File: config.mk
export PLATFORM = ihp-sg13g2
export DESIGN_NAME = cla_word_sequencer
export DESIGN_NICKNAME = d
export VERILOG_FILES = /design/src/rtl/cla_word_sequencer.sv
export SDC_FILE = /design/constraint.sdc
export NUM_CORES = 1
export LEC_CHECK = 0
export BUFFER_PORTS_ARGS = -buffer_cell sg13g2_buf_2
export CORE_UTILIZATION = 45
export CTS_BUF_LIST = sg13g2_buf_8
export CTS_CLUSTER_SIZE = 4
export DETAILED_ROUTE_END_ITERATION = 10
export GPL_ROUTABILITY_DRIVEN = 0
export PLACE_DENSITY = 0.68
export SYNTH_ARGS = -nofsm -noshare
export SYNTH_HDL_FRONTEND = slang
export SYNTH_SLANG_ARGS = --single-unit
File: constraint.sdc
create_clock -name clk -period 1.2 [get_ports clk]
set_clock_uncertainty 0.05 [all_clocks]
set_input_delay 0.12 -clock clk [delete_from_list [all_inputs] [get_ports clk]]
set_output_delay 0.12 -clock clk [all_outputs]
set_load 0.02 [all_outputs]
File: src/rtl/cla_word_sequencer.sv
// Multi-cycle word adder that walks an external 8-bit CLA slice LSB-first,
// chaining the slice carry and presenting sum/cout/ovf with a one-cycle done.
module cla_word_sequencer #(
  parameter int WORD_BYTES = 4,
  parameter int SLICE_W    = 8,
  localparam int W         = SLICE_W * WORD_BYTES
) (
  input  logic               clk,
  input  logic               reset,
  input  logic               start,
  input  logic [W-1:0]       op_a,
  input  logic [W-1:0]       op_b,
  input  logic               cin_in,
  output logic [SLICE_W-1:0] add_a,
  output logic [SLICE_W-1:0] add_b,
  output logic               add_cin,
  input  logic [SLICE_W-1:0] add_z,
  input  logic               add_cout,
  output logic               busy,
  output logic               done,
  output logic [W-1:0]       sum,
  output logic               cout,
  output logic               ovf
);

  localparam int IW = (WORD_BYTES > 1) ? $clog2(WORD_BYTES) : 1;

  localparam logic [1:0] S_IDLE = 2'd0;
  localparam logic [1:0] S_RUN  = 2'd1;
  localparam logic [1:0] S_DONE = 2'd2;

  logic [1:0]   state;
  logic [IW-1:0] idx;
  logic [W-1:0] a_r, b_r, part_r, part_nx;
  logic         carry_r;
  logic         run, last;

  assign run  = (state == S_RUN);
  assign last = (idx == IW'(WORD_BYTES - 1));
  assign busy = run;
  assign done = (state == S_DONE);

  assign add_a   = run ? a_r[SLICE_W*idx +: SLICE_W] : '0;
  assign add_b   = run ? b_r[SLICE_W*idx +: SLICE_W] : '0;
  assign add_cin = run ? carry_r : 1'b0;

  // Partial sum with the slice currently on the CLA merged in, so the
  // completing edge can load the full word in one step.
  always_comb begin
    part_nx = part_r;
    part_nx[SLICE_W*idx +: SLICE_W] = add_z;
  end

  always_ff @(posedge clk) begin
    if (!reset) begin
      state   <= S_IDLE;
      idx     <= '0;
      a_r     <= '0;
      b_r     <= '0;
      carry_r <= 1'b0;
      part_r  <= '0;
      sum     <= '0;
      cout    <= 1'b0;
      ovf     <= 1'b0;
    end else begin
      case (state)
        S_RUN: begin
          part_r  <= part_nx;
          carry_r <= add_cout;
          if (last) begin
            sum   <= part_nx;
            cout  <= add_cout;
            ovf   <= (a_r[W-1] == b_r[W-1]) && (part_nx[W-1] != a_r[W-1]);
            state <= S_DONE;
          end else begin
            idx <= idx + IW'(1);
          end
        end
        default: begin
          // IDLE and DONE accept identically, which gives back-to-back issue.
          if (start) begin
            a_r     <= op_a;
            b_r     <= op_b;
            carry_r <= cin_in;
            idx     <= '0;
            state   <= S_RUN;
          end else begin
            state <= S_IDLE;
          end
        end
      endcase
    end
  end

endmodule

==> results of run 1 <==
-- tightest hold or removal path, delay by kind of cell --
family                 cells  cell delay [ps]
AND/OR/NAND/NOR            1               50
AO/OA/AOI/OAI              1               50
buffers and inverters      1              120
-- routing by layer --
| metal | wire [um] | vias to the layer above |
|---|---|---|
| Metal1 | - | 3185 |
| Metal2 | 15400 | 2671 |
| Metal3 | 11200 | 113 |
| Metal4 | 588 | 0 |
| Metal5 | 0 | - |
-- cells by family after synthesis --
family	count (synthesis)	share of synthesized area [%]
and+or+nand+nor	159	12.4
buffers and inverters	86	11.3
AOI/OAI and AO/OA	248	18.9
DFF	127	52.2
muxes	17	5.26
other	1	0.0609
-- power groups by stage --
| stage | Sequential, mW | Clock (mW) | Combinational (mW) |
|---|---|---|---|
| final | 5.98 | 4.40 | 1.02 |
| after global routing | 5.99 | 4.65 | 1.10 |
| after CTS | 5.98 | 4.43 | 0.948 |
| after detailed placement | 6.02 | 0 | 0.729 |
| after global placement | 6.02 | 0 | 0.721 |
| after floorplan | 6.00 | 0 | 0.589 |
-- what timing repair did --
item | in CTS | in global routing
pin swaps | 12 | 11
resized for setup | 47 | 45
gates cloned | 0 | 0
endpoints found under the setup margin | 18 | 76
setup buffers | 7 | 7
hold buffers | 73 | 0
hold endpoints to repair | 92 | 0
-- cell usage in the layout (no fill, tap or decap), drive strengths merged, types with 4 or more instances in the layout --
cell,instances
a21oi,125
buf,314
dlygate4sd3,73
dfrbpq,127
inv,6
mux4,16
nand4,8
tiehi,127
o21ai,123
nand3,114
nor2,4
and2,19
-- final cells by class --
type	instances	area, um^2	share of cell area, %
multi-input combinational	424	4370	25.9
tie	127	922	5.47
clock buffer	49	1160	6.86
timing repair buffer	338	4130	24.5
clock inverter	1	5.44	0.0323
inverter	5	45.4	0.269
sequential	127	6230	36.9
-- synthesized netlist by cell type (all sizes together) --
library cell	n	share of area [%]
a21oi	125	9.5
and2	19	1.4
buf	81	11
dfrbpq	127	52
inv	5	0.38
mux2	1	0.15
mux4	16	5.1
nand2	3	0.18
nand2b	2	0.20
nand3	114	8.7
nand3b	1	0.11
nand4	8	0.73
nor2	4	0.27
nor2b	2	0.15
nor3	2	0.15
nor4	3	0.37
o21ai	123	9.4
or2	1	0.076
tiehi	1	0.061
-- sequential cells by signal, indices dropped and copies added, names as in the netlist --
register  flops
a_r          32
ovf           1
idx           2
carry_r       1
state         2
cout          1
b_r          32
sum          32
part_r       24
-- final timing paths --
| check | from | end | slack (ps) | depth (start not counted) |
|---|---|---|---|---|
| worst min-delay path | add_z[7] | part_r[7] | 30 | 3 |
| worst max-delay path | idx[0] | add_a[6] | -40 | 4 |
| worst max register to register | state[1] | a_r[17] | 30 | 7 |
| worst min register to register | part_r[13] | sum[13] | 250 | 2 |
==> implementation parameters, run 1 <==
Parameter                              Value

Detailed routing
  Number of vias in the routed layout    5,969
  DRC violation count after routing    0
  Antenna-violating nets left    0
  Wirelength per Cell    25.4 um
  Total Routed Length    27.2 mm
  First DRT Iteration DRCs    357
  Detail-routed via count per cell    5.57
  First-pass detailed-route iteration total    6

Placement
  Number of buffers added on ports    129
  Instance count after placement with tap cells included    934
  Worst setup timing slack at the placement stage    81.0 ps
  Cell area after placement    13,800 um^2
  Total half-perimeter wirelength after legalization and detailed placement    19.4 mm

Power and ir drop
  Total leakage power    709 nW
  Part of the total power dissipated in combinational logic    9.0%
  Sequential power share    52.5%
  Switching share of power    17.2%
  Overall power    11.4 mW
  Areal power density over the cells    676 nW/um^2
  Worst vdd rail ir drop    0.0102 V
  Share of total power in the clock network    38.6%
  Switching power total    1.96 mW
  Cell-internal power    9.44 mW

Flow run
  Count of max-cap constraint violations    0

GRT
  GR Layer Usage Metal4    0.0794%
  Antenna violations before repair    0
  Total overflow reported by the global router    0
  Vias in the first global route    6,215
  Busiest layer in global routing    Metal2
  Maximum number of pins on one net before global-route repair    17
  Metal2 Use GR    24.5%
  Overall fraction of global-route tracks in use    9.29%
  Metal3 Usage GRT    13.7%
  Global-route wire length before repair    41.7 mm

Clock network
  Clock tree from TritonCTS    built
  Clock network latency to the later pin of the worst-skew pair    300 ps
  CTS sink count    127
  Clock Tree Root    sg13g2_buf_8
  Maximum clock path buffer count    3
  Clock slew seen by the registers of the worst setup and hold paths    30 ps
  Maximum level of the CTS H-tree    5
  Clock buffer count from CTS    49

Critical path
  Delay-heaviest family, CP    flip-flops
  WS Path Type    reg2out
  Data required time of the worst path    1030 ps
  Type of element capturing the critical path    output pin
  Startpoint kind of the worst setup timing path    register
  Slowest CP cell    sg13g2_dfrbpq_2
  Slowest Stage Delay on Critical Path    240 ps
  Cell-by-cell listing of the critical path    buf_16, mux4_1, and2_2, buf_8
  Buffering stage count on the worst path with inverters included    2
  Endpoint arrival time on the critical path    1070 ps
  Top fanout value on the critical path    8

Final layout
  Final instance count without filler cells    1,071
  Fill cell count    1,196
  Fraction of final layout cells with drive strength greater than 1    23.7%
  Number of antenna repair diodes    0
  # nets final    1,149
  Layout Utilization    65.4%
  Area overhead of the layout relative to synthesis    41.3%
  Final Cell Area    16,800 um^2

Floorplan
  Width of the die    198 um
  Initial standard-cell utilization of the core    46.3%
  Tapcell count    0
  Placement Rows    42
  Die Outline Area    39,100 um^2
  I/O pin count    130
  Core Area    25,800 um^2
  Die height    198 um

Timing
  Pins over their fanout limit    1
  Final max-slew violation count    0
  Final worst-path setup slack    -44.1 ps
  Setup-failing EPs final    15
  Tightest Pin Transition    190 ps
  Fmax    0.804 GHz
  Final critical-path share of the clock period    104%
  Unrepaired setup endpoints after global routing    yes
  Hold Worst Slack    27.8 ps
  Shortest clock period the worst path allows after layout    1240 ps
  Final-layout setup total negative slack    -397 ps
  Slew headroom    92.4%
  Number of hold violations in the final report    0

Outcome
  Status    complete, but fails checks
  Violated checks    fanout limit, setup timing

Yosys
  Synthesized flop and latch total    127
  Per-instance average area after synthesis    18.7 um^2
  Sequential element share of the synthesized area    52.2%
  Cells after Synth    638
  Netlist cell types    28
  Syn Std Cell Area    11,900 um^2
  Synthesis Warnings    1

Min path
  Worst min path class    in2reg
Power figures use the tool's default switching activity.
==> run 2: changes to the inputs <==
- GPL_TIMING_DRIVEN: not set -> 0
- clock period: 1.2 -> 1.3 ns (I/O delays scaled with it)
==> run 2 against run 1 <==
Compared with the run above:
- the flow still finishes with violations (fanout limit, setup timing)
- power decreased by 5.5%
- final cell count increased by 2.6%
- clock-buffer cell count unchanged
- combinational power up 12%
- sequential share of layout area fell by 1.9 points
- via count grew 6.4%
- routed wire length grew 17%
- critical endpoint unchanged
- highest routed layer is now Metal5
- register-to-register slack hardly changed
- non-clock buffer count is 28 higher
==> implementation parameters, run 2 (same netlist as run 1, synthesis figures left out) <==
Parameter                              Value

Timing
  Shortest clock period the worst path allows after layout    1330 ps
  Final-layout setup total negative slack    -80.8 ps (+316 ps)
  Number of hold violations in the final report    0 (unchanged)
  Final critical-path share of the clock period    102%
  Setup-failing EPs final    5 (-10)
  Fmax    0.754 GHz
  Pins over their fanout limit    1 (unchanged)
  Final max-slew violation count    0 (unchanged)
  Unrepaired setup endpoints after global routing    yes
  Final worst-path setup slack    -25.4 ps (+18.8 ps)
  Tightest Pin Transition    273 ps (+82.2 ps)
  Slew headroom    89.1% (-3.3 points)

GRT
  Maximum number of pins on one net before global-route repair    17 (unchanged)
  Metal2 Use GR    28.1% (+3.6 points)
  Total overflow reported by the global router    0 (unchanged)
  GR Layer Usage Metal4    0.442% (+0.36 points)
  Metal3 Usage GRT    16.1% (+2.4 points)
  Vias in the first global route    6,668 (+7.3%)
  Antenna violations before repair    0 (unchanged)
  Overall fraction of global-route tracks in use    10.8% (+1.5 points)
  Busiest layer in global routing    Metal2
  Global-route wire length before repair    47.7 mm (+14%)

Critical path
  Library cell appearing most often on the critical path    sg13g2_buf_16
  Buffering stage count on the worst path with inverters included    5 (+3)
  Type of element capturing the critical path    output pin
  Cell-by-cell listing of the critical path    buf_8, buf_16, buf_16, buf_16, mux4_1, and2_2, buf_8
  Startpoint kind of the worst setup timing path    register
  Slowest Stage Delay on Critical Path    190 ps (-50 ps)
  Slowest CP cell    sg13g2_dfrbpq_2
  Endpoint arrival time on the critical path    1150 ps (+80 ps)
  Delay-heaviest family, CP    buffers and inverters
  WS Path Type    reg2out
  Data required time of the worst path    1120 ps (+90 ps)
  Top fanout value on the critical path    8 (unchanged)

Floorplan
  Die height    198 um (unchanged)
  Die Outline Area    39,100 um^2 (unchanged)
  Initial standard-cell utilization of the core    46.3% (unchanged)
  Placement Rows    42 (unchanged)
  Core Area    25,800 um^2 (unchanged)
  I/O pin count    130 (unchanged)
  Tapcell count    0 (unchanged)
  Width of the die    198 um (unchanged)

Detailed routing
  First-pass detailed-route iteration total    4 (-2)
  DRC violation count after routing    0 (unchanged)
  Antenna-violating nets left    0 (unchanged)
  Total Routed Length    31.8 mm (+17%)
  Wirelength per Cell    28.9 um (+14%)
  Number of vias in the routed layout    6,352 (+6.4%)
  Detail-routed via count per cell    5.78 (+3.7%)
  First DRT Iteration DRCs    318 (-11%)

Clock network
  Clock network latency to the later pin of the worst-skew pair    310 ps (about the same)
  Maximum clock path buffer count    3 (unchanged)
  Clock tree from TritonCTS    built
  Clock Tree Root    sg13g2_buf_8
  Maximum level of the CTS H-tree    5 (unchanged)
  CTS sink count    127 (unchanged)
  Clock slew seen by the registers of the worst setup and hold paths    30 ps (about the same)
  Clock buffer count from CTS    49 (unchanged)

Outcome
  Status    complete, but fails checks
  Violated checks    fanout limit, setup timing

Placement
  Instance count after placement with tap cells included    962 (+3.0%)
  Number of buffers added on ports    128 (-0.78%)
  Worst setup timing slack at the placement stage    -417 ps (-498 ps)
  Cell area after placement    14,500 um^2 (+5.5%)
  Total half-perimeter wirelength after legalization and detailed placement    23.4 mm (+20%)

Final layout
  Fraction of final layout cells with drive strength greater than 1    26.3% (+2.6 points)
  Most common cell after layout, fill and taps aside    sg13g2_buf_2
  Final instance count without filler cells    1,099 (+2.6%)
  Number of antenna repair diodes    0 (unchanged)
  Final Cell Area    17,700 um^2 (+5.3%)
  # nets final    1,177 (+2.4%)
  Leading cell types in the layout, fill and taps excluded    sg13g2_buf_2 (142), sg13g2_tiehi (127), sg13g2_a21oi_1 (125)
  Area overhead of the layout relative to synthesis    48.8%
  Top Registers    a_r (32), b_r (32), sum (32)

Power and ir drop
  Total leakage power    673 nW (-5.1%)
  Overall power    10.8 mW (-5.5%)
  Areal power density over the cells    607 nW/um^2 (-10%)
  Worst vdd rail ir drop    0.00825 V (-19%)

Flow run
  Count of max-cap constraint violations    0 (unchanged)

Min path
  Worst min path class    in2reg
run 2: what timing repair did:
item | CTS | global route
endpoints found under the setup margin | 126 | 109
setup buffers | 12 | 5
hold buffers | 73 | 0
hold endpoints to repair | 80 | 0
gates resized for setup | 65 | 34
pin swaps | 5 | 8
run 2: worst paths after layout:
kind              slack, ps  cells after the start         end        from
setup / recovery        -30                      7    add_a[6]      idx[1]
setup reg to reg         30                      8      a_r[0]    state[1]
hold reg to reg         250                      2     sum[11]  part_r[11]
hold / removal           60                      3  part_r[15]    add_z[7]
run 2: cell type report:
type	count	area (um^2)
Buffer	79	1450
Clock buffer	49	1160
Clock inverter	1	5.44
Fill cell	1156	8010
Inverter	5	49.0
Multi-Input combinational cell	424	4360
Sequential cell	127	6230
Tie cell	127	922
Timing Repair Buffer	287	3580
run 2: worst reg2reg max path, stage by stage (launching register included):
cell and delay [ps]:
sg13g2_dfrbpq_2 180, sg13g2_nand2b_2 130, sg13g2_buf_8 100, sg13g2_buf_8 70, sg13g2_buf_8 100, sg13g2_buf_8 80
sg13g2_buf_1 190, sg13g2_nand3_1 150, sg13g2_a21oi_1 90
run 2: report_power, final:
group / switching, mW / internal [mW]
logic: 0.523 / 0.616
clock network: 1.36 / 2.75
registers: 0.0543 / 5.47
total: 1.94 / 8.84
run 2: metal layers:
metal | routed length (um) | up-vias
Metal5 | 2 | -
Metal4 | 1520 | 2
Metal3 | 13200 | 207
Metal2 | 17000 | 2898
Metal1 | - | 3245
run 2: stage by stage:
step	hold slack, ps	utilization [%]
floorplan	167	-
global placement	239	54.4
detailed placement	244	56.3
CTS	37.4	68.2
global route	51.2	68.9
finish	56.8	68.9
==> run 3: changes to the inputs <==
- ABC_CLOCK_PERIOD_IN_PS: not set -> 1700
- clock period: 1.3 -> 1.7 ns (I/O delays scaled with it)
==> run 3 against run 2 <==
Compared with the run above:
- the flow finishes with violations (fanout limit)
- hold slack lost 40 ps
- die area is the same
- routed wire length shrank 3.5%
- via count shrank 2.8%
- global-route usage shrank 0.29 points
- clock-buffer cell count is the same
- design area shrank 6.1%
- highest routed layer is now Metal4
==> implementation parameters, run 3 (same netlist as run 1, synthesis figures left out) <==
Parameter                              Value

Outcome
  Status    complete, but fails checks
  Violated checks    fanout limit

Power and ir drop
  Worst vdd rail ir drop    0.00842 V (+2.1%)
  Overall power    8.10 mW (-25%)
  Areal power density over the cells    486 nW/um^2 (-20%)
  Total leakage power    697 nW (+3.6%)

Min path
  Worst min path class    in2reg

Final layout
  Top Registers    a_r (32), b_r (32), sum (32)
  Leading cell types in the layout, fill and taps excluded    sg13g2_buf_2 (143), sg13g2_dfrbpq_1 (127), sg13g2_tiehi (127)
  Area overhead of the layout relative to synthesis    39.8%
  Fraction of final layout cells with drive strength greater than 1    24.0% (-2.3 points)
  Number of antenna repair diodes    0 (unchanged)
  Final instance count without filler cells    1,070 (-2.6%)
  Most common cell after layout, fill and taps aside    sg13g2_buf_2
  Final Cell Area    16,700 um^2 (-6.1%)
  # nets final    1,148 (-2.5%)

Floorplan
  Initial standard-cell utilization of the core    46.3% (unchanged)
  Tapcell count    0 (unchanged)
  Die Outline Area    39,100 um^2 (unchanged)
  Width of the die    198 um (unchanged)
  Core Area    25,800 um^2 (unchanged)
  Die height    198 um (unchanged)
  Placement Rows    42 (unchanged)
  I/O pin count    130 (unchanged)

Timing
  Final critical-path share of the clock period    94.1%
  Final max-slew violation count    0 (unchanged)
  Slew headroom    84.3% (-4.8 points)
  Shortest clock period the worst path allows after layout    1600 ps
  Tightest Pin Transition    394 ps (+121 ps)
  Fmax    0.625 GHz
  Unrepaired setup endpoints after global routing    no
  Setup-failing EPs final    0 (-5)
  Number of hold violations in the final report    0 (unchanged)
  Pins over their fanout limit    1 (unchanged)
  Hold Worst Slack    16.3 ps (-40.4 ps)

Detailed routing
  Number of vias in the routed layout    6,176 (-2.8%)
  Antenna-violating nets left    0 (unchanged)
  First DRT Iteration DRCs    302 (-5.0%)
  Detail-routed via count per cell    5.77 (-0.14%)
  Total Routed Length    30.7 mm (-3.5%)
  Wirelength per Cell    28.7 um (-0.83%)
  First-pass detailed-route iteration total    4 (unchanged)
  DRC violation count after routing    0 (unchanged)

Clock network
  Clock network latency to the later pin of the worst-skew pair    300 ps (about the same)
  Clock buffer count from CTS    49 (unchanged)
  Clock slew seen by the registers of the worst setup and hold paths    20 ps (about the same)
  CTS sink count    127 (unchanged)
  Post-CTS setup buffers    0 (-12)
  Clock Tree Root    sg13g2_buf_8
  Maximum level of the CTS H-tree    5 (unchanged)
  Clock tree from TritonCTS    built
  Maximum clock path buffer count    3 (unchanged)

Critical path
  Endpoint arrival time on the critical path    1720 ps (+570 ps)
  Startpoint kind of the worst setup timing path    register
  Type of element capturing the critical path    register
  Worst reg2reg setup slack    100 ps (+70 ps)
  Top fanout value on the critical path    8 (unchanged)
  Data required time of the worst path    1820 ps (+700 ps)
  WS Path Type    reg2reg

GRT
  Antenna violations before repair    0 (unchanged)
  Overall fraction of global-route tracks in use    10.5% (-0.29 points)
  Maximum number of pins on one net before global-route repair    17 (unchanged)
  Vias in the first global route    6,496 (-2.6%)
  Total overflow reported by the global router    0 (unchanged)
  Global-route wire length before repair    46.3 mm (-2.7%)

Placement
  Instance count after placement with tap cells included    962 (unchanged)
  Number of buffers added on ports    128 (unchanged)
  Cell area after placement    14,500 um^2 (unchanged)
  Total half-perimeter wirelength after legalization and detailed placement    23.4 mm (unchanged)

Flow run
  Count of max-cap constraint violations    0 (unchanged)
run 3: changes by cell type in the layout (fill, tap and decap cells not counted), moves of 3 or more:
cell / change
sg13g2_and2_1: +6
sg13g2_and2_2: -6
sg13g2_buf_1: +9
sg13g2_buf_16: -13
sg13g2_buf_4: +4
sg13g2_buf_8: -15
sg13g2_dfrbpq_1: +3
sg13g2_dfrbpq_2: -3
sg13g2_dlygate4sd3_1: -15
run 3: report_power, final:
part	switching (mW)	internal, mW	total [mW]
Clock	1.02	2.10	3.13
Sequential	0.0411	4.18	4.22
Combinational	0.375	0.374	0.749
Total	1.44	6.66	8.09
run 3: timing repair:
item	CTS	global route
hold endpoints to repair	56	2
hold buffers	56	2
setup endpoints to repair	18	13
resized for setup	10	4
run 3: path summary, 6_finish.rpt:
check,from,endpoint,cells after the start
worst min-delay path,op_a[13],a_r[13],3
worst min register to register,part_r[11],sum[11],2
worst max-delay path,state[1],sum[2],9
worst max register to register,state[1],sum[2],9
run 3: critical path, cell delays in order (launching register included):
cell	delay [ps]
sg13g2_dfrbpq_1	180
sg13g2_nand2b_2	120
sg13g2_buf_8	90
sg13g2_inv_8	30
sg13g2_buf_16	70
sg13g2_buf_1	310
sg13g2_buf_8	170
sg13g2_buf_1	230
sg13g2_nand3_1	150
sg13g2_a21oi_1	80
run 3: per-stage QoR:
stage	utilization, %	TNS [ps]	setup slack (ps)
after floorplan	-	0	737
after global placement	54.4	0	588
after detailed placement	56.3	-370	-57.3
after CTS	64.5	0	14.1
after global routing	64.7	0	7.36
final	64.7	0	101
run 3: routing by layer:
layer,global-route usage [%],up-vias,wire (um)
Metal1,-,3187,-
Metal2,27.3,2797,16100
Metal3,15.9,192,13000
Metal4,0.261,0,1580
Metal5,0,-,0
run 3: cell type report:
cell class | instances | area, um^2
Fill cell | 1282 | 9090
Sequential cell | 127 | 6220
Multi-Input combinational cell | 424 | 4350
Timing Repair Buffer | 256 | 2670
Buffer | 81 | 1300
Clock buffer | 49 | 1160
Tie cell | 127 | 922
Inverter | 5 | 45.4
Clock inverter | 1 | 5.44
